--- src/rtl/lut_cfg_writer.sv ---
// Configuration writer: parses SYNC/IDX/INIT/CHK byte frames and
// commits checked INIT words into per-slice LUT registers.
module lut_cfg_writer #(
  parameter int          K        = 4,
  parameter int          N_SLICES = 8,
  parameter logic [7:0]  SYNC     = 8'hA5
) (
  input  logic                          CLK,
  input  logic                          RST_N,
  input  logic [7:0]                    IN_DATA,
  input  logic                          IN_VALID,
  output logic                          IN_READY,
  output logic [N_SLICES*(2**K)-1:0]    CFG_INIT,
  output logic [N_SLICES-1:0]           CFG_LOADED,
  output logic                          WR_STROBE,
  output logic [7:0]                    WR_INDEX,
  output logic                          ERR,
  output logic [1:0]                    ERR_CODE
);

  localparam int W  = 2**K;
  localparam int B  = W / 8;
  localparam int CW = (B > 1) ? $clog2(B) : 1;

  typedef enum logic [2:0] {
    S_HUNT,
    S_INDEX,
    S_DATA,
    S_CHECK,
    S_COMMIT
  } state_t;

  state_t          r_state;
  logic [7:0]      r_idx;
  logic [7:0]      r_chk;
  logic [CW-1:0]   r_cnt;
  logic [W-1:0]    r_stage;
  logic            r_bad;
  logic            w_acc;

  assign w_acc = IN_VALID && IN_READY;

  always_ff @(posedge CLK or negedge RST_N) begin
    if (!RST_N) begin
      r_state    <= S_HUNT;
      r_idx      <= '0;
      r_chk      <= '0;
      r_cnt      <= '0;
      r_stage    <= '0;
      r_bad      <= 1'b0;
      IN_READY   <= 1'b0;
      CFG_INIT   <= '0;
      CFG_LOADED <= '0;
      WR_STROBE  <= 1'b0;
      WR_INDEX   <= '0;
      ERR        <= 1'b0;
      ERR_CODE   <= '0;
    end else begin
      WR_STROBE <= 1'b0;
      ERR       <= 1'b0;
      IN_READY  <= 1'b1;
      unique case (r_state)
        S_HUNT: begin
          if (w_acc && IN_DATA == SYNC)
            r_state <= S_INDEX;
        end
        S_INDEX: begin
          if (w_acc) begin
            r_idx   <= IN_DATA;
            r_chk   <= IN_DATA;
            r_cnt   <= '0;
            r_state <= S_DATA;
          end
        end
        S_DATA: begin
          if (w_acc) begin
            r_stage[{r_cnt, 3'b000} +: 8] <= IN_DATA;
            r_chk <= r_chk ^ IN_DATA;
            r_cnt <= r_cnt + 1'b1;
            if (r_cnt == CW'(B - 1))
              r_state <= S_CHECK;
          end
        end
        S_CHECK: begin
          // ready drops here so it is low for exactly the COMMIT cycle
          if (w_acc) begin
            r_bad    <= (IN_DATA != r_chk);
            r_state  <= S_COMMIT;
            IN_READY <= 1'b0;
          end
        end
        S_COMMIT: begin
          if (r_bad) begin
            ERR      <= 1'b1;
            ERR_CODE <= 2'b01;
          end else if (r_idx >= 8'(N_SLICES)) begin
            ERR      <= 1'b1;
            ERR_CODE <= 2'b10;
          end else begin
            for (int s = 0; s < N_SLICES; s++) begin
              if (r_idx == 8'(s)) begin
                CFG_INIT[s*W +: W] <= r_stage;
                CFG_LOADED[s]      <= 1'b1;
              end
            end
            WR_INDEX  <= r_idx;
            WR_STROBE <= 1'b1;
          end
          r_state <= S_HUNT;
        end
        default: r_state <= S_HUNT;
      endcase
    end
  end

endmodule

--- config.mk ---
export PLATFORM = ihp-sg13g2
export DESIGN_NAME = lut_cfg_writer
export DESIGN_NICKNAME = d
export VERILOG_FILES = /design/src/rtl/lut_cfg_writer.sv
export SDC_FILE = /design/constraint.sdc
export NUM_CORES = 1
export LEC_CHECK = 0
export BUFFER_PORTS_ARGS = -buffer_cell sg13g2_buf_2
export CAP_MARGIN = 15
export CORE_MARGIN = 20
export CORE_UTILIZATION = 51
export CTS_BUF_LIST = sg13g2_buf_4
export DETAILED_ROUTE_END_ITERATION = 6
export PLACE_DENSITY_LB_ADDON = 0.08
export SKIP_CTS_REPAIR_TIMING = 1
export SYNTH_ARGS = -nofsm -noshare
export SYNTH_HDL_FRONTEND = slang
export SYNTH_SLANG_ARGS = --single-unit
export TNS_END_PERCENT = 1
--- constraint.sdc ---
create_clock -name CLK -period 1.9 [get_ports CLK]
set_clock_uncertainty 0.1 [all_clocks]
set_input_delay 0.38 -clock CLK [delete_from_list [all_inputs] [get_ports CLK]]
set_output_delay 0.38 -clock CLK [all_outputs]
set_load 0.02 [all_outputs]
==> out/qor.json <==
{
  "power_and_ir_drop": {
    "combPwrFrac_pct": 15.1,
    "leakage_nw": 772,
    "power_switching_w": 0.00208,
    "power.ir.vdd_worst_v": 0.00604,
    "power.switching_fraction_pct": 21.5,
    "clock_power_share_pct": 19.4,
    "cell_internal_pwr_w": 0.00758,
    "power_density_mw_per_mm2": 595,
    "fin_total_pwr_w": 0.00965,
    "p_seq_share_pct": 65.5
  },
  "hold_path": {
    "hold_path_end": "r_chk[7]",
    "worstHoldStart": "IN_DATA[7]",
    "worstHoldPathType": "input port to register",
    "hold_path_cell_cnt": 3
  },
  "outcome": {
    "violated_checks": "max-fanout violations",
    "result_of_the_run": "finished, violations left"
  },
  "die": {
    "dieWidth_um": 206,
    "num_io_pins": 160,
    "tap-cell-count": 0,
    "die_area_mm2": 0.0423,
    "initial_utilization_pct": 52.1,
    "core_area_mm2": 0.0268,
    "rows": 43,
    "fp.dieH_um": 206
  },
  "detailed_routing": {
    "routed_wire_length_per_instance_um": 35.3,
    "drt_first_pass_iters": 4,
    "detail_route.wirelength_um": 28000,
    "routed-via-count": 4843,
    "drt_first_iter_violations": 168,
    "viasPerCell": 6.11,
    "drt.antenna.violating_nets": 0,
    "post-route-drc-count": 0
  },
  "clocking": {
    "clockBufferDepth": 3,
    "htreeDepth": 5,
    "cts_tree": "done",
    "clock_network_latency_to_the_later_pin_of_the_worst_skew_pair_ps": 400,
    "cts_root_buffer": "sg13g2_buf_4",
    "cts.sink_count": 186,
    "clk_pin_slew_worst_paths_ps": 50,
    "tritoncts.num_buffers": 49
  },
  "sta": {
    "final_hold_viol_count": 0,
    "slew-limit-headroom_pct": 84.1,
    "finalMaxSlewViolations": 0,
    "tns_ps": 0,
    "finalSetupViolCount": 0,
    "final_period_minus_worst_setup_slack_ps": 1760,
    "drv_fanout": 1,
    "layout_worst_path_cycle_share_pct": 92.8,
    "grt_setup_unrepaired": "false",
    "worst_pin_slew_ps": 398,
    "maximum_clock_frequency_ghz": 0.567
  },
  "placement": {
    "place.gp.congestion": 0.556,
    "buffers_added_on_ports": 159,
    "detailedPlacementHpwl_um": 21200
  },
  "setup_path": {
    "cp-end-kind": "register",
    "reg2reg_slack_ps": 140,
    "critical_path.reg2reg.startpoint": "r_idx[4]",
    "critPathMaxFanout": 7,
    "worst_ep_arrival_time_ps": 1940,
    "worst_r2r_endpoint": "CFG_INIT[98]",
    "ff2ff_path_depth": 7,
    "timing_worst_setup_path_type": "register to register",
    "worstSetupStartpointType": "register",
    "critical_path_required_ps": 2080
  },
  "global_routing": {
    "grt_usage_pct": 8.81,
    "grt_antenna_before_repair": 0,
    "grt_start_max_net_pins": 17,
    "wire_length_of_the_first_global_routing_pass_um": 41300,
    "grt-ovfl-total": 0,
    "grt_pass1_vias": 5329
  },
  "synthesis": {
    "count_of_different_cell_masters_after_synthesis": 27,
    "post_synth_inst_count": 550,
    "synth.net_count": 561,
    "synth_warnings": 1,
    "syn_area_per_cell_um2": 25.4,
    "ys_seq_area_share_pct": 65.2,
    "ys_ff_latch": 186,
    "synth.cell_area_mm2": 0.0140
  },
  "layout": {
    "nets": 800,
    "area.sequential_mm2": 0.00911,
    "syn2layout_area_growth_pct": 16.1,
    "fill_cells": 1295,
    "drive_above_1_share_pct": 28.2,
    "multi_input_area_mm2": 0.00417,
    "commonest_cells_after_routing_fill_and_taps_aside": "sg13g2_dfrbpq_1 (186), sg13g2_buf_2 (167), sg13g2_mux2_1 (156)",
    "num_antenna_cells": 0,
    "mostFrequentLayoutCell": "sg13g2_dfrbpq_1"
  },
  "flow_run": {
    "max_cap_violations": 0
  }
}
-- kinds of logic (layout without fill, tap and decap cells) --
kind of cell	after synthesis	after routing	share of synthesized area (%)
flops	186	186	65.2
mux	156	156	20.2
simple gates	96	96	6.35
buf+inv	73	316	5.04
compound gates	30	30	2.27
xor+xnor	9	9	0.934
-- sequential cells by signal, summed over array words and instances (netlist names) --
register	count
CFG_INIT	128
r_stage	16
CFG_LOADED	8
WR_INDEX	8
r_chk	8
r_idx	8
r_state	3
ERR_CODE	2
ERR	1
IN_READY	1
WR_STROBE	1
r_bad	1
r_cnt	1
-- synthesized netlist by cell type (all sizes together) --
master / instances / area (um^2)
a21oi: 3 / 27.2
a22oi: 1 / 10.8
xnor2: 1 / 14.5
nor4: 7 / 120
and2: 13 / 118
nand2: 31 / 225
a221oi: 8 / 116
buf: 56 / 606
nor3: 4 / 36.3
or3: 1 / 12.7
nand3b: 2 / 25.4
nor2: 5 / 36.3
o21ai: 18 / 163
or2: 12 / 109
mux2: 156 / 2830
dfrbpq: 186 / 9110
nand4: 5 / 54.4
inv: 17 / 98.0
nand3: 1 / 9.07
nand2b: 14 / 127
or4: 1 / 14.5
xor2: 8 / 116
-- power groups by stage --
stage                     combinational (W)  clock [W]  sequential [W]
after global placement              0.00141          0         0.00639
after CTS                           0.00146    0.00189         0.00633
final                               0.00146    0.00187         0.00632
after floorplan                    0.000974          0         0.00629
after detailed placement            0.00146          0         0.00640
after global routing                0.00161    0.00206         0.00637
-- layout make-up --
cell class,instances,area share [%]
Timing Repair Buffer,244,13.0
Inverter,17,0.604
Clock buffer,49,4.38
Multi-Input combinational cell,291,25.7
Sequential cell,186,56.1
Clock inverter,6,0.201
-- per-layer routing --
metal	track usage, %	wire length, um	up-vias
Metal1	-	-	2510
Metal2	21.2	14800	2297
Metal4	0.0850	144	0
Metal3	14.7	13100	36
Metal5	0	0	-
-- worst max-delay path, cell delays in order, from the launching register on --
cell and delay [ps]:
sg13g2_dfrbpq_1 200, sg13g2_nor4_2 160, sg13g2_nand4_1 190, sg13g2_buf_1 210
sg13g2_inv_4 60, sg13g2_nand4_1 290, sg13g2_buf_1 260, sg13g2_mux2_1 180
-- how the worst max path moves through the flow --
stage	slack (ps)	endpoint	from	cells past startpoint
after floorplan	540	r_idx[1]	IN_VALID	6
after global placement	120	CFG_INIT[96]	r_state[0]	7
after detailed placement	130	CFG_INIT[96]	r_state[0]	7
after CTS	110	CFG_INIT[96]	r_idx[4]	7
after global routing	7	CFG_INIT[96]	r_state[0]	7
final	140	CFG_INIT[98]	r_idx[4]	7
-- per-stage QoR --
step / cells / instance area, um^2 / hold WS [ps] / utilization [%] / worst slack [ps]
after CTS: 793 / 16200 / 119 / 60.5 / 105
final: 793 / 16200 / 133 / 60.5 / 137
after global placement: 738 / 15500 / 164 / 57.7 / 122
after global routing: 793 / 16200 / 109 / 60.5 / 6.53
after detailed placement: 738 / 15500 / 165 / 57.7 / 130
after floorplan: 550 / 14000 / 175 / - / 537
No activity file was read; power rests on OpenSTA's default activity.
